--- src/rtl/bfp_pkg.sv ---
// Shared definitions for the block-floating-point output scaler.
// Holds the error codes, the framing FSM state type and the helper that
// gives the signed saturation limits of an output width.
package bfp_pkg;

    localparam int unsigned ERR_W = 2;

    localparam logic [ERR_W-1:0] ERR_NONE        = 2'b00;
    localparam logic [ERR_W-1:0] ERR_MISSING_SOP = 2'b01;
    localparam logic [ERR_W-1:0] ERR_MISSING_EOP = 2'b10;
    localparam logic [ERR_W-1:0] ERR_BAD_EXP     = 2'b11;

    typedef enum logic {
        IDLE    = 1'b0,
        INFRAME = 1'b1
    } frame_state_e;

    // Largest (want_min=0) or smallest (want_min=1) two's complement value of 'width' bits.
    function automatic longint sat_limit(input int unsigned width, input logic want_min);
        if (want_min) begin
            return -(64'sd1 <<< (width - 1));
        end
        return (64'sd1 <<< (width - 1)) - 64'sd1;
    endfunction

endpackage

--- src/rtl/bfp_shift_sat.sv ---
// Combinational shift/saturate for one sample component: out = din * 2^(-exp_val).
// Negative exponents shift left (saturating to the OUT_W range), positive ones
// shift right (floor, or round half away from zero when BFP_SCALER_ROUND_EN
// is defined).
// Ports: din (DIN_W, two's complement), exp_val (EXP_W, signed),
//        dout_c (OUT_W result), sat_c (result was clamped).
module bfp_shift_sat
    import bfp_pkg::*;
#(
    parameter int unsigned DIN_W   = 17,
    parameter int unsigned OUT_W   = 17,
    parameter int unsigned EXP_W   = 6,
    parameter int unsigned LSH_MAX = 14
) (
    input  logic [DIN_W-1:0] din,
    input  logic [EXP_W-1:0] exp_val,
    output logic [OUT_W-1:0] dout_c,
    output logic             sat_c
);

    // Wide enough that the largest legal left shift cannot overflow.
    localparam int unsigned WIDE_W = DIN_W + LSH_MAX + 2;
    localparam logic signed [WIDE_W-1:0] HI = WIDE_W'(sat_limit(OUT_W, 1'b0));
    localparam logic signed [WIDE_W-1:0] LO = WIDE_W'(sat_limit(OUT_W, 1'b1));

    logic signed [WIDE_W-1:0] x;
    logic signed [WIDE_W-1:0] shifted;
    logic                     neg_exp;
    logic [EXP_W-1:0]         mag;

    assign neg_exp = exp_val[EXP_W-1];
    assign mag     = neg_exp ? (~exp_val + EXP_W'(1)) : exp_val;
    assign x       = WIDE_W'($signed(din));

`ifdef BFP_SCALER_ROUND_EN
    logic [WIDE_W-1:0] frac;
    logic [WIDE_W-1:0] half;
    logic              rnd;

    // Increment the floored result when the dropped fraction is above one half,
    // or exactly one half on a non-negative value (ties move away from zero).
    always_comb begin
        frac = x & ((WIDE_W'(1) << mag) - WIDE_W'(1));
        half = (WIDE_W'(1) << mag) >> 1;
        rnd  = (mag != '0) && ((frac > half) || ((frac == half) && !x[WIDE_W-1]));
    end
`endif

    // Shift, then clamp to the output range.
    always_comb begin
        if (neg_exp) begin
            shifted = x <<< mag;
        end else begin
            shifted = x >>> mag;
`ifdef BFP_SCALER_ROUND_EN
            if (rnd) begin
                shifted = shifted + WIDE_W'(1);
            end
`endif
        end
        sat_c  = 1'b0;
        dout_c = OUT_W'(shifted);
        if (shifted > HI) begin
            sat_c  = 1'b1;
            dout_c = OUT_W'(HI);
        end else if (shifted < LO) begin
            sat_c  = 1'b1;
            dout_c = OUT_W'(LO);
        end
    end

endmodule

--- src/rtl/bfp_scaler_pipe.sv ---
// Block-floating-point output scaler: source = sink * 2^(-exp) on complex
// samples, two-stage Avalon-ST pipeline (ready latency 0) with SOP/EOP checks.
// Optional build macro: BFP_SCALER_ROUND_EN (round half away from zero on
// right shifts instead of truncating toward -inf).
// Ports:
//   clk, reset_n                        clock, synchronous active-low reset
//   sink_valid/ready/sop/eop            input handshake and framing
//   sink_real/imag [IN_W], sink_exp [EXP_W], sink_error [2]
//   source_valid/ready/sop/eop          output handshake and framing
//   source_real/imag [OUT_W], source_error [2]
//   sat_flag                            sticky saturation of current/last frame
module bfp_scaler_pipe
    import bfp_pkg::*;
#(
    parameter int unsigned IN_W          = 16,
    parameter int unsigned OUT_W         = 17,
    parameter int unsigned EXP_W         = 6,
    parameter int          MIN_EXP       = -14,
    parameter int          MAX_EXP       = 2,
    parameter int unsigned EXP_PER_FRAME = 1
) (
    input  logic                 clk,
    input  logic                 reset_n,
    input  logic                 sink_valid,
    output logic                 sink_ready,
    input  logic                 sink_sop,
    input  logic                 sink_eop,
    input  logic [IN_W-1:0]      sink_real,
    input  logic [IN_W-1:0]      sink_imag,
    input  logic [EXP_W-1:0]     sink_exp,
    input  logic [ERR_W-1:0]     sink_error,
    output logic                 source_valid,
    input  logic                 source_ready,
    output logic                 source_sop,
    output logic                 source_eop,
    output logic [OUT_W-1:0]     source_real,
    output logic [OUT_W-1:0]     source_imag,
    output logic [ERR_W-1:0]     source_error,
    output logic                 sat_flag
);

    localparam int unsigned LSH_MAX = (MIN_EXP < 0) ? 32'(-MIN_EXP) : 32'd0;

    // Stage 1 registers
    logic               s1_valid;
    logic               s1_sop;
    logic               s1_eop;
    logic               s1_bad_exp;
    logic [OUT_W-1:0]   s1_real;
    logic [OUT_W-1:0]   s1_imag;
    logic [EXP_W-1:0]   s1_exp;
    logic [ERR_W-1:0]   s1_err;
    logic [EXP_W-1:0]   held_exp;
    frame_state_e       state;

    // Saturation of the beat currently held in stage 2
    logic               s2_sat;

    logic               accept_c;
    logic               s2_load_c;
    logic               s2_pop_c;
    logic [EXP_W-1:0]   eff_exp_c;
    logic               bad_exp_c;
    logic [ERR_W-1:0]   frame_err_c;
    logic [ERR_W-1:0]   beat_err_c;
    logic [OUT_W-1:0]   re_scaled_c;
    logic [OUT_W-1:0]   im_scaled_c;
    logic               re_sat_c;
    logic               im_sat_c;
    logic               beat_sat_c;
    logic               sat_next_c;

    // Stage 1 can take a beat whenever it is empty or will move on this edge.
    assign sink_ready = !s1_valid || !source_valid || source_ready;
    assign accept_c   = sink_valid && sink_ready;
    assign s2_load_c  = s1_valid && (!source_valid || source_ready);
    assign s2_pop_c   = source_valid && source_ready;

    assign eff_exp_c = ((EXP_PER_FRAME != 0) && !sink_sop) ? held_exp : sink_exp;
    assign bad_exp_c = (int'($signed(eff_exp_c)) < MIN_EXP) ||
                       (int'($signed(eff_exp_c)) > MAX_EXP);

    // Framing check of the incoming beat and final error code selection.
    always_comb begin
        frame_err_c = ERR_NONE;
        if ((state == IDLE) && !sink_sop) begin
            frame_err_c = ERR_MISSING_SOP;
        end
        if ((state == INFRAME) && sink_sop) begin
            frame_err_c = ERR_MISSING_EOP;
        end
        if (sink_error != ERR_NONE) begin
            beat_err_c = sink_error;
        end else if (bad_exp_c) begin
            beat_err_c = ERR_BAD_EXP;
        end else begin
            beat_err_c = frame_err_c;
        end
    end

    // Stage 1: capture the beat, latch the frame exponent, advance framing FSM.
    always_ff @(posedge clk) begin
        if (!reset_n) begin
            s1_valid   <= 1'b0;
            s1_sop     <= 1'b0;
            s1_eop     <= 1'b0;
            s1_bad_exp <= 1'b0;
            s1_real    <= '0;
            s1_imag    <= '0;
            s1_exp     <= '0;
            s1_err     <= ERR_NONE;
            held_exp   <= '0;
            state      <= IDLE;
        end else if (accept_c) begin
            s1_valid   <= 1'b1;
            s1_sop     <= sink_sop;
            s1_eop     <= sink_eop;
            s1_bad_exp <= bad_exp_c;
            s1_real    <= OUT_W'($signed(sink_real));
            s1_imag    <= OUT_W'($signed(sink_imag));
            s1_exp     <= eff_exp_c;
            s1_err     <= beat_err_c;
            if (sink_sop) begin
                held_exp <= sink_exp;
            end
            case (state)
                IDLE:    if (sink_sop && !sink_eop) state <= INFRAME;
                INFRAME: if (sink_eop) state <= IDLE;
                default: state <= IDLE;
            endcase
        end else if (s2_load_c) begin
            s1_valid <= 1'b0;
        end
    end

    bfp_shift_sat #(
        .DIN_W   (OUT_W),
        .OUT_W   (OUT_W),
        .EXP_W   (EXP_W),
        .LSH_MAX (LSH_MAX)
    ) u_shift_re (
        .din     (s1_real),
        .exp_val (s1_exp),
        .dout_c  (re_scaled_c),
        .sat_c   (re_sat_c)
    );

    bfp_shift_sat #(
        .DIN_W   (OUT_W),
        .OUT_W   (OUT_W),
        .EXP_W   (EXP_W),
        .LSH_MAX (LSH_MAX)
    ) u_shift_im (
        .din     (s1_imag),
        .exp_val (s1_exp),
        .dout_c  (im_scaled_c),
        .sat_c   (im_sat_c)
    );

    assign beat_sat_c = !s1_bad_exp && (re_sat_c || im_sat_c);

    // Sticky flag: an SOP beat leaving restarts it from its own saturation,
    // any saturating beat entering stage 2 sets it.
    always_comb begin
        sat_next_c = sat_flag;
        if (s2_pop_c && source_sop) begin
            sat_next_c = s2_sat;
        end
        if (s2_load_c && beat_sat_c) begin
            sat_next_c = 1'b1;
        end
    end

    // Stage 2: scaled result, held while downstream stalls.
    always_ff @(posedge clk) begin
        if (!reset_n) begin
            source_valid <= 1'b0;
            source_sop   <= 1'b0;
            source_eop   <= 1'b0;
            source_real  <= '0;
            source_imag  <= '0;
            source_error <= ERR_NONE;
            s2_sat       <= 1'b0;
            sat_flag     <= 1'b0;
        end else begin
            sat_flag <= sat_next_c;
            if (s2_load_c) begin
                source_valid <= 1'b1;
                source_sop   <= s1_sop;
                source_eop   <= s1_eop;
                source_real  <= s1_bad_exp ? '0 : re_scaled_c;
                source_imag  <= s1_bad_exp ? '0 : im_scaled_c;
                source_error <= s1_err;
                s2_sat       <= beat_sat_c;
            end else if (s2_pop_c) begin
                source_valid <= 1'b0;
            end
        end
    end

endmodule

--- config.mk ---
export PLATFORM = ihp-sg13g2
export DESIGN_NAME = bfp_scaler_pipe
export DESIGN_NICKNAME = d
export VERILOG_FILES = /design/src/rtl/bfp_pkg.sv /design/src/rtl/bfp_shift_sat.sv /design/src/rtl/bfp_scaler_pipe.sv
export SDC_FILE = /design/constraint.sdc
export NUM_CORES = 1
export LEC_CHECK = 0
export BUFFER_PORTS_ARGS = -buffer_cell sg13g2_buf_1
export CORE_ASPECT_RATIO = 0.6
export CORE_MARGIN = 35
export CORE_UTILIZATION = 33
export CTS_CLUSTER_SIZE = 7
export DETAILED_ROUTE_END_ITERATION = 12
export PLACE_DENSITY = 0.51
export SLEW_MARGIN = 0
export SYNTH_ARGS = -nofsm -noshare
export SYNTH_HDL_FRONTEND = slang
export SYNTH_SLANG_ARGS = --single-unit
--- constraint.sdc ---
create_clock -name clk -period 2.9 [get_ports clk]
set_input_delay 0.29 -clock clk [delete_from_list [all_inputs] [get_ports clk]]
set_output_delay 0.29 -clock clk [all_outputs]
set_load 0.01 [all_outputs]
# == After elaboration in Yosys (flattened, before gate mapping) ==
# Cells that the tools add are included.
# totals
register_bits,86
in_bits,46
out_inout_bits,41
word_cells,80
# classes
addsub,1
n_lt_le_gt_ge,6
n_shift,4
n_mux,27
bitwise,2
reduce_logical,23
# op_table
operator,n
$mux 17,6
$gt 33x17->1 const B,2
$lt 33x17->1 const B,2
$mux 33,2
$sshl 16x6->33,2
$sshr 16x6->33,2
$mux 1,13
$mux 6,2
$logic_and 1x1->1,9
$reduce_bool 2->1,4
$add 6x1->6 const B,1
$gt 6x3->1 const B,1
$lt 6x5->1 const B,1
$mux 2,3
$not 6->6,1
$logic_not 1->1,5
$logic_or 1x1->1,5
$pmux 1 s2,1
$not 1->1,1

# == Longest topological paths before layout ==
# Gate-level depths: netlist (run 1).
# logic_depth
depth_word,12
ltp_mapped,18
mapped_depth_nobuf,11

# == Cells and area by module ==
# A second synthesis (run 1) with hierarchy kept.
# unflattened
cells_unflattened,1482
hier_area_um2,18924.0
# modules_own_cells
mod,n_inst,cells_per_inst,area_each_um2,seq_area_each_um2
bfp_shift_sat,2,544,5883.1,0.0
bfp_scaler_pipe,1,394,7157.8,4213.0

# == Worst setup path after synthesis (run 1) ==
# Ideal clock, no wire load.
# synth_path
path_kind,register to register
start,register held_exp[0] (netlist name)
end,register source_real[4]
setup_ns,0.117
arrival_time_ns,1.967
required_time_ns,2.783
setup_slack_ns,0.816
path_stages_with_launch,17
path_buffers,5
period_less_slack_ns,2.084
cell_sequence,dfrbpq_1 -> buf_8 -> buf_16 -> nand2_2 -> xnor2_1 -> buf_4 -> buf_8 -> nand3_1 -> nand4_1 -> a221oi_1 -> nor2b_1 -> nand4_1 -> nor4_2 -> nor2_2 -> buf_8 -> o21ai_1 -> a21o_1
# synth_lines
item,line,rtl
end signal: assignment,bfp_scaler_pipe.sv:191,source_real <= s1_bad_exp ? '0 : re_scaled_c;
end: declaration,bfp_scaler_pipe.sv:36,"output logic [OUT_W-1:0] source_real,"

==> flow_summary.toml, run 1 <==
[outcome]
violations = "max-fanout violations"
status = "complete, but fails checks"

[placed_design]
placed_cells = 1708
place_area_mm2 = 0.0197
place.gp.congestion = 0.563
dp_hpwl_um = 53400
port_buffers = 86

[setup_path]
ff2ff_setup_slack_ns = 0.1
startpoint_type = "register"
crit_path_max_fanout = 8
worstSetupPathType = "reg2reg"
required_ns = 3.01
critPathCaptureType = "register"
cp.arrival_ns = 2.91

[synthesis]
syn_avg_cell_area_um2 = 12.5
yosys-top-cells-area = "dfrbpq_1 (23%), o21ai_1 (8.2%), mux2_1 (8.1%)"
synth_top_area_share_pct = 22.9
synth_seq_cells = 86
synth_common_cells = "nand2_1 (187), o21ai_1 (167), a21oi_1 (145)"
yosys_warnings = 1
synthDistinctLibCells = 39
synth_ff_type = "dfrbpq_1"
synth_area_mm2 = 0.0184
yosys.area.top_type = "dfrbpq_1"
synth_cells = 1475
yosysMostFrequentCell = "nand2_1"
ys_seq_area_share_pct = 22.9

[sta]
skew_ns = 0.0194
max_freq_mhz = 357
slew_violations = 0
fin_crit_sh_pct = 96.7
setup_viol = 0
hold_viol = 0
max-slew-margin-rel_pct = 74.2
tightest_slew_ns = 0.647
holdWs_ns = 0.221
drv_fanout = 1
min_period_ns = 2.80

[clock_tree]
h-tree-depth = 4
cts_tree = "built"
cts_root_buffer = "buf_16"
clock_path_buffers = 2
clk_latency_ns = 0.24
clk_pin_slew_ns = 0.03
cts_made_buffers = 17
clock_sinks = 86

[final_layout]
layout-drive-gt1-share_pct = 3.78
post-route-util_pct = 38.2
multi_input_area_mm2 = 0.0123
syn2layout_area_growth_pct = 12.5
fill_cells = 3671
nNetsFinal = 1786
fin_area_mm2 = 0.0207
regArea_mm2 = 0.00421
final_cells = 1748
antennaDiodeCount = 0

[drt]
via_per_inst = 6.91
drtPass1Iterations = 5
drt_drc_violations_left = 0
ant_nets = 0
wire_per_inst_um = 36.7
drt_wl_total_um = 64200
vias = 12082
drt-initial-drc-count = 802

[floorplanning]
rows = 47
fp.dieW_um = 375
taps = 0
core_area_mm2 = 0.0542
dieHeight_um = 253
start_util_pct = 34.0
ios = 87
dieArea_mm2 = 0.0949

[global_routing]
grt_pass1_vias = 12314
antenna_found_initial = 0
grt-ovfl-total = 0
grt_pass1_wl_um = 93700
grt_util_all_layers_pct = 8.60
grt_max_degree = 17

[job]
cap_violations = 0

[power]
ir_worst_vdd_mv = 5.13
p_total_w = 0.00399
power.density_mw_per_mm2 = 193
p_leak_nw = 2150

[worst_hold_path]
holdCritPathClass = "in2reg"
-- worst paths after layout --
check,depth (start not counted),end,start
worst max register to register,16,source_real[0]$_SDFFE_PN0P_,held_exp[5]$_SDFFE_PN0P_
worst max-delay path,16,source_real[0]$_SDFFE_PN0P_,held_exp[5]$_SDFFE_PN0P_
worst min register to register,2,s1_real[15]$_SDFFE_PN0P_,s1_real[15]$_SDFFE_PN0P_
worst min-delay path,3,s1_real[10]$_SDFFE_PN0P_,sink_real[10]
-- what timing repair did --
item	in CTS	in global routing
setup buffers	0	13
hold buffers	0	0
resized for setup	0	8
setup endpoints to repair	0	27
-- cell usage in the layout (no fill, tap or decap), drive strengths merged, types with 10 or more instances in the layout --
cell type,count
nand2b,32
dfrbpq,86
nand3,54
nor2,101
nor3,30
a22oi,65
or3,10
or2,20
nand2,190
nor2b,33
inv,43
and3,11
nand4,18
mux4,16
mux2,82
nor4,20
and2,51
a21o,50
a21oi,147
o21ai,167
buf,357
tiehi,86
a221oi,51
-- power by group --
part           switching [W]  internal [W]  total [W]
registers          0.0000457       0.00168    0.00173
logic               0.000616      0.000350   0.000967
clock network       0.000438      0.000856    0.00130
-- sequential cells by signal (all words and copies together) (netlist names), 2 cells and up --
register	count
held_exp	6
source_imag	17
source_real	17
s1_err	2
s1_imag	16
s1_real	16
source_error	2
-- kinds of logic after synthesis --
family                 synth area share, %
buffers and inverters                 10.4
other                               0.0394
XOR/XNOR                             0.710
AO/OA/AOI/OAI                         26.8
multiplexers                          11.4
AND/OR/NAND/NOR                       27.8
flip-flops                            22.9
-- critical path: stages, from the launching register on --
cell and delay [ns]:
dfrbpq_1 0.24, buf_1 0.18, buf_1 0.16, inv_1 0.07, buf_1 0.19, buf_1 0.21
o21ai_1 0.17, o21ai_1 0.08, a22oi_1 0.22, nand4_1 0.16, nor4_1 0.21, and4_1 0.22
a21o_1 0.23, buf_8 0.13, o21ai_1 0.06, a22oi_1 0.09, nor2_1 0.05
-- final cells by class --
cell class	instances	area share [%]
multi-input cells	1176	59.4
flip-flops and latches	86	20.3
repair buffers	340	12.4
clock buffers	17	3.72
tie cells	86	3.01
inverters	33	0.876
clock inverters	10	0.263
-- stage by stage --
step	setup slack (ns)	setup TNS, ns
global placement	0.185	0
detailed placement	0.0927	0
CTS	0.102	0
finish	0.0965	0
floorplan	0.816	0
global route	-0.00323	-0.00323
-- metal layers --
| layer | share of wire (%) | routed length, um | GRT usage, % | vias up |
|---|---|---|---|---|
| Metal4 | 4.4 | 2830 | 0.257 | 43 |
| Metal5 | 1.4 | 906 | 0.353 | - |
| Metal3 | 54 | 34300 | 17.0 | 547 |
| Metal1 | - | - | - | 5782 |
| Metal2 | 41 | 26100 | 16.6 | 5710 |
Note: power is estimated with default switching activity, not from simulation.
==> run 2: changes to the inputs <==
Settings changed: CTS_BUF_LIST set to sg13g2_buf_8.
==> flow_summary.toml, run 2 (synthesized netlist as in run 1, its figures left out) <==
[final_layout]
final_cell_mix = "buf_1 (310), nand2_1 (186), o21ai_1 (167)"
layout_commonest_cell = "buf_1"
syn2layout_area_growth_pct = 10.7
nNetsFinal = 1792
reg_top3 = "source_imag x17, source_real x17"
layout-drive-gt1-share_pct = 3.99
antennaDiodeCount = 0

[sta]
final.setup.tns_ns = 0
max-slew-margin-rel_pct = 77.8
postLayoutSetupSlackWorst_ns = 0.0716
setup_viol = 0
drv_fanout = 1
slew_violations = 0
hold_viol = 0
skew_ns = 0.00982
rsz0062_at_grt = "no"
tightest_slew_ns = 0.557
fin_crit_sh_pct = 97.5
holdWs_ns = 0.199
min_period_ns = 2.83
max_freq_mhz = 354

[clock_tree]
cts_tree = "built"
h-tree-depth = 4
clock_sinks = 86
cts_root_buffer = "buf_8"
clk_latency_ns = 0.26
clock_path_buffers = 2
cts_made_buffers = 17
clk_pin_slew_ns = 0.04

[power]
power.density_mw_per_mm2 = 172
clkPwrFrac_pct = 23.0
p_sw_share_pct = 29.4
p_switching_w = 0.00103
p_leak_nw = 2150
ir_worst_vdd_mv = 2.73
comb_power_share_pct = 27.8
p_seq_share_pct = 49.2
p_int_w = 0.00247

[floorplanning]
start_util_pct = 34.0
dieArea_mm2 = 0.0949
fp.dieW_um = 375
taps = 0
rows = 47
ios = 87
dieHeight_um = 253
core_area_mm2 = 0.0542

[drt]
via_per_inst = 6.95
vias = 12185
drt_wl_total_um = 64200
wl_metal4_um = 3070
drt-initial-drc-count = 799
ant_nets = 0
wl_metal2_um = 25900
wl_metal3_um = 34500
drt_drc_violations_left = 0
wire_per_inst_um = 36.6
drtPass1Iterations = 5

[setup_path]
startpoint_type = "register"
worstSetupPathType = "reg2reg"
critPathCaptureType = "register"
required_ns = 3.03
crit_path_max_fanout = 8
ff2ff_setup_slack_ns = 0.07
cp.arrival_ns = 2.96

[placed_design]
port_buffers = 86
dp_slack_ns = 0.0927
place.gp.congestion = 0.563
dp_hpwl_um = 53400

[global_routing]
antenna_found_initial = 0
grt_max_degree = 17
grt_pass1_wl_um = 93700
grt_pass1_vias = 12302
grt-ovfl-total = 0
grt_util_all_layers_pct = 8.63

[worst_hold_path]
holdCritPathClass = "in2reg"

[outcome]
violations = "max-fanout violations"
status = "complete, but fails checks"

[job]
cap_violations = 0
[run 2: cell types whose count changed in the layout (fill, tap and decap cells not counted)]
| cell | delta |
|---|---|
| buf_1 | +2 |
| buf_16 | -17 |
| buf_8 | +17 |
| buf_2 | +4 |
[run 2: worst max-delay path, stage by stage, from the launching register on]
cell and delay, ns:
dfrbpq_1 0.24, buf_1 0.17, buf_1 0.16, inv_1 0.07, buf_1 0.20, buf_1 0.22
o21ai_1 0.18, o21ai_1 0.08, a22oi_1 0.22, nand4_1 0.16, nor4_1 0.21, and4_1 0.21
a21o_1 0.23, buf_8 0.13, o21ai_1 0.06, a22oi_1 0.10, nor2_1 0.05
[run 2: area by class of cell]
class	instances	area (um^2)
clock inverter	10	54.4
tie	86	624
timing repair buffer	346	2620
inverter	33	181
fill	3709	33800
multi-input combinational	1176	12300
clock buffer	17	401
sequential	86	4210
[run 2: path summary, 6_finish.rpt]
path | end | depth (start not counted) | start
setup / recovery | source_real[0]$_SDFFE_PN0P_ | 16 | held_exp[5]$_SDFFE_PN0P_
setup reg to reg | source_real[0]$_SDFFE_PN0P_ | 16 | held_exp[5]$_SDFFE_PN0P_
hold / removal | s1_real[13]$_SDFFE_PN0P_ | 3 | sink_real[13]
hold reg to reg | source_real[16]$_SDFFE_PN0P_ | 2 | source_real[16]$_SDFFE_PN0P_
[run 2: per-stage QoR]
step	area, um^2	util, %	power, W	instances
6_report	20400	37.7	0.00350	1754
5_1_grt	20400	37.7	0.00366	1754
4_1_cts	20200	37.3	0.00349	1735
3_5_place_dp	19700	36.4	0.00267	1708
3_3_place_gp	19700	36.4	0.00267	1708
2_1_floorplan	19000	-	0.00236	1560
[run 2: power groups by stage]
stage,Sequential [W],Clock (W),Combinational [W]
floorplan,0.00171,0,0.000650
global placement,0.00174,0,0.000928
detailed placement,0.00174,0,0.000925
CTS,0.00172,0.000833,0.000930
global route,0.00173,0.000887,0.00105
finish,0.00172,0.000805,0.000972
[run 2: metal layers]
layer	track usage, %	up-vias	share of wire, %
Metal3	17.2	577	54
Metal4	0.140	66	4.8
Metal1	-	5797	-
Metal5	0.180	-	1.1
Metal2	16.8	5745	40
[run 2: timing repair]
item / 4_1_cts / 5_1_grt
setup endpoints to repair: 0 / 28
setup buffers: 0 / 19
hold buffers: 0 / 0
gates resized for setup: 0 / 10
==> run 3: changes to the inputs <==
Settings changed: SYNTH_HIERARCHICAL set to 1.
==> flow_summary.toml, run 3 <==
[synthesis]
synth_common_cells = "nand2_1 (192), a21oi_1 (172), o21ai_1 (131)"
yosysMostFrequentCell = "nand2_1"
yosys_warnings = 5
synth_ff_type = "dfrbpq_1"
yosys.area.top_type = "dfrbpq_1"
ys_seq_area_share_pct = 22.3
syn_avg_cell_area_um2 = 12.8
synthDistinctLibCells = 37
yosys-top-cells-area = "dfrbpq_1 (22%), mux2_1 (10%), a21oi_1 (8.2%)"
synth_seq_cells = 86
synth_area_mm2 = 0.0189
synth_cells = 1482
synth_top_area_share_pct = 22.3

[clock_tree]
clock_path_buffers = 2
clk_pin_slew_ns = 0.03
clk_latency_ns = 0.25
postCtsHoldBufs = 0
cts_root_buffer = "buf_8"
cts_made_buffers = 17
cts_tree = "built"
h-tree-depth = 4
clock_sinks = 86

[placed_design]
port_buffers = 86
place.gp.congestion = 0.552
dp_hpwl_um = 51100

[drt]
ant_nets = 0
wl_metal3_um = 34300
via_per_inst = 6.74
vias = 11970
drtPass1Iterations = 5
wire_per_inst_um = 34.3
wl_metal2_um = 23800
drt-initial-drc-count = 859
drt_drc_violations_left = 0
wl_metal4_um = 1830
drt_wl_total_um = 60900

[outcome]
status = "complete, but fails checks"
violations = "max-fanout violations"

[final_layout]
layout_commonest_cell = "buf_1"
nNetsFinal = 1813
syn2layout_area_growth_pct = 10.3
reg_top3 = "source_imag x17, source_real x17"
antennaDiodeCount = 0
layout-drive-gt1-share_pct = 4.90
final_cell_mix = "buf_1 (298), nand2_1 (192), a21oi_1 (170)"

[job]
cap_violations = 0

[setup_path]
cpMostUsedCell = "and3_1"
crit_slowest_cell = "dfrbpq_1"
cp.arrival_ns = 2.89
cpLargestDelayFamily = "simple AND/OR/NAND/NOR gates"
critPathCaptureType = "register"
worst-path-buf-inv = 5
required_ns = 3.04
crit_path_max_fanout = 8
slowest_delay_ns = 0.23
path_cells = "buf_2 > buf_1 > inv_1 > buf_2 > and3_1 > or3_1 > a22oi_1 > buf_1 > nand3_1 > and3_1 > a221oi_1 > and3_1 > a21oi_1 > or2_1 > nor2_1 > nor2_1 > mux2_1 > and2_1"
worstSetupPathType = "reg2reg"
startpoint_type = "register"

[worst_hold_path]
holdCritPathClass = "in2reg"

[floorplanning]
ios = 87
fp.dieW_um = 379
rows = 48
dieHeight_um = 256
start_util_pct = 33.7
taps = 0
core_area_mm2 = 0.0561
dieArea_mm2 = 0.0969

[sta]
drv_fanout = 1
skew_ns = 0.00798
min_period_ns = 2.75
slew_violations = 0
max-slew-margin-rel_pct = 77.8
hold_viol = 0
max_freq_mhz = 363
tightest_slew_ns = 0.557
holdWs_ns = 0.203
final.setup.tns_ns = 0
rsz0062_at_grt = "no"
fin_crit_sh_pct = 95.0
setup_viol = 0

[global_routing]
grt_util_all_layers_pct = 8.03
antenna_found_initial = 0
grt_pass1_vias = 12489
grt-ovfl-total = 0
grt_max_degree = 17
grt_pass1_wl_um = 89000

[power]
power.density_mw_per_mm2 = 174
p_leak_nw = 2250
ir_worst_vdd_mv = 3.38
run 3: cell count changes after synthesis, moves of 20 or more:
cell	delta
a21o_1	-24
a21oi_1	+27
buf_1	-27
mux2_1	+22
nand3_1	-20
nand3b_1	+38
o21ai_1	-36
run 3: worst paths after layout:
kind / startpoint / to / slack (ns) / cells after the start
max reg2reg: held_exp[5]$_SDFFE_PN0P_ / s2_sat$_SDFFE_PN0P_ / 0.15 / 18
min: sink_imag[15] / s1_imag[15]$_SDFFE_PN0P_ / 0.20 / 3
min reg2reg: source_imag[1]$_SDFFE_PN0P_ / source_imag[1]$_SDFFE_PN0P_ / 0.29 / 2
max: held_exp[5]$_SDFFE_PN0P_ / s2_sat$_SDFFE_PN0P_ / 0.15 / 18
run 3: logic make-up after synthesis:
| family | after synthesis | synth area share, % |
|---|---|---|
| other | 1 | 0.0384 |
| xor gates and xnor gates | 18 | 1.38 |
| muxes | 120 | 13.2 |
| buffers and inverters | 202 | 10.6 |
| AOI/OAI and AO/OA | 441 | 23.8 |
| DFF | 86 | 22.3 |
| and+or+nand+nor | 614 | 28.7 |
run 3: cell type report:
class                           count  area, um^2
Clock buffer                       17         401
Clock inverter                     10        54.4
Fill cell                        3793       35200
Inverter                           35         191
Multi-Input combinational cell   1193       12700
Sequential cell                    86        4210
Tie cell                           86         624
Timing Repair Buffer              348        2670
run 3: worst register-to-register path, stage delays in order, from the launching register on:
cell and delay [ns]:
dfrbpq_1 0.23, buf_2 0.16, buf_1 0.21, inv_1 0.18, buf_2 0.17, and3_1 0.11
or3_1 0.14, a22oi_1 0.21, buf_1 0.15, nand3_1 0.09, and3_1 0.12, a221oi_1 0.14
and3_1 0.18, a21oi_1 0.10, or2_1 0.13, nor2_1 0.07, nor2_1 0.06, mux2_1 0.12
and2_1 0.08
run 3: per-stage QoR:
stage               total power [W]  utilization [%]  worst slack [ns]  cell area [um^2]  instances
global placement            0.00280             36.1            0.0701             20200       1730
floorplan                   0.00249                -             0.688             19500       1567
detailed placement          0.00279             36.1             0.121             20200       1730
CTS                         0.00360             36.9             0.109             20700       1757
finish                      0.00362             37.2             0.145             20900       1775
global route                0.00378             37.2          0.000521             20900       1775
run 3: routing by layer:
layer   track usage [%]  part of all wire [%]
Metal5            0.350                   1.6
Metal4            0.168                   3.0
Metal3             16.8                    56
Metal2             14.4                    39
run 3: power by group:
| part | total (W) | switching [W] | internal [W] |
|---|---|---|---|
| clock | 0.000793 | 0.000354 | 0.000438 |
| combinational | 0.00110 | 0.000668 | 0.000430 |
| sequential | 0.00173 | 0.0000521 | 0.00168 |
| total | 0.00362 | 0.00107 | 0.00255 |
run 3: timing repair:
action | in CTS | in global routing
endpoints found under the setup margin | 0 | 25
setup buffers | 0 | 18
gates resized for setup | 0 | 14
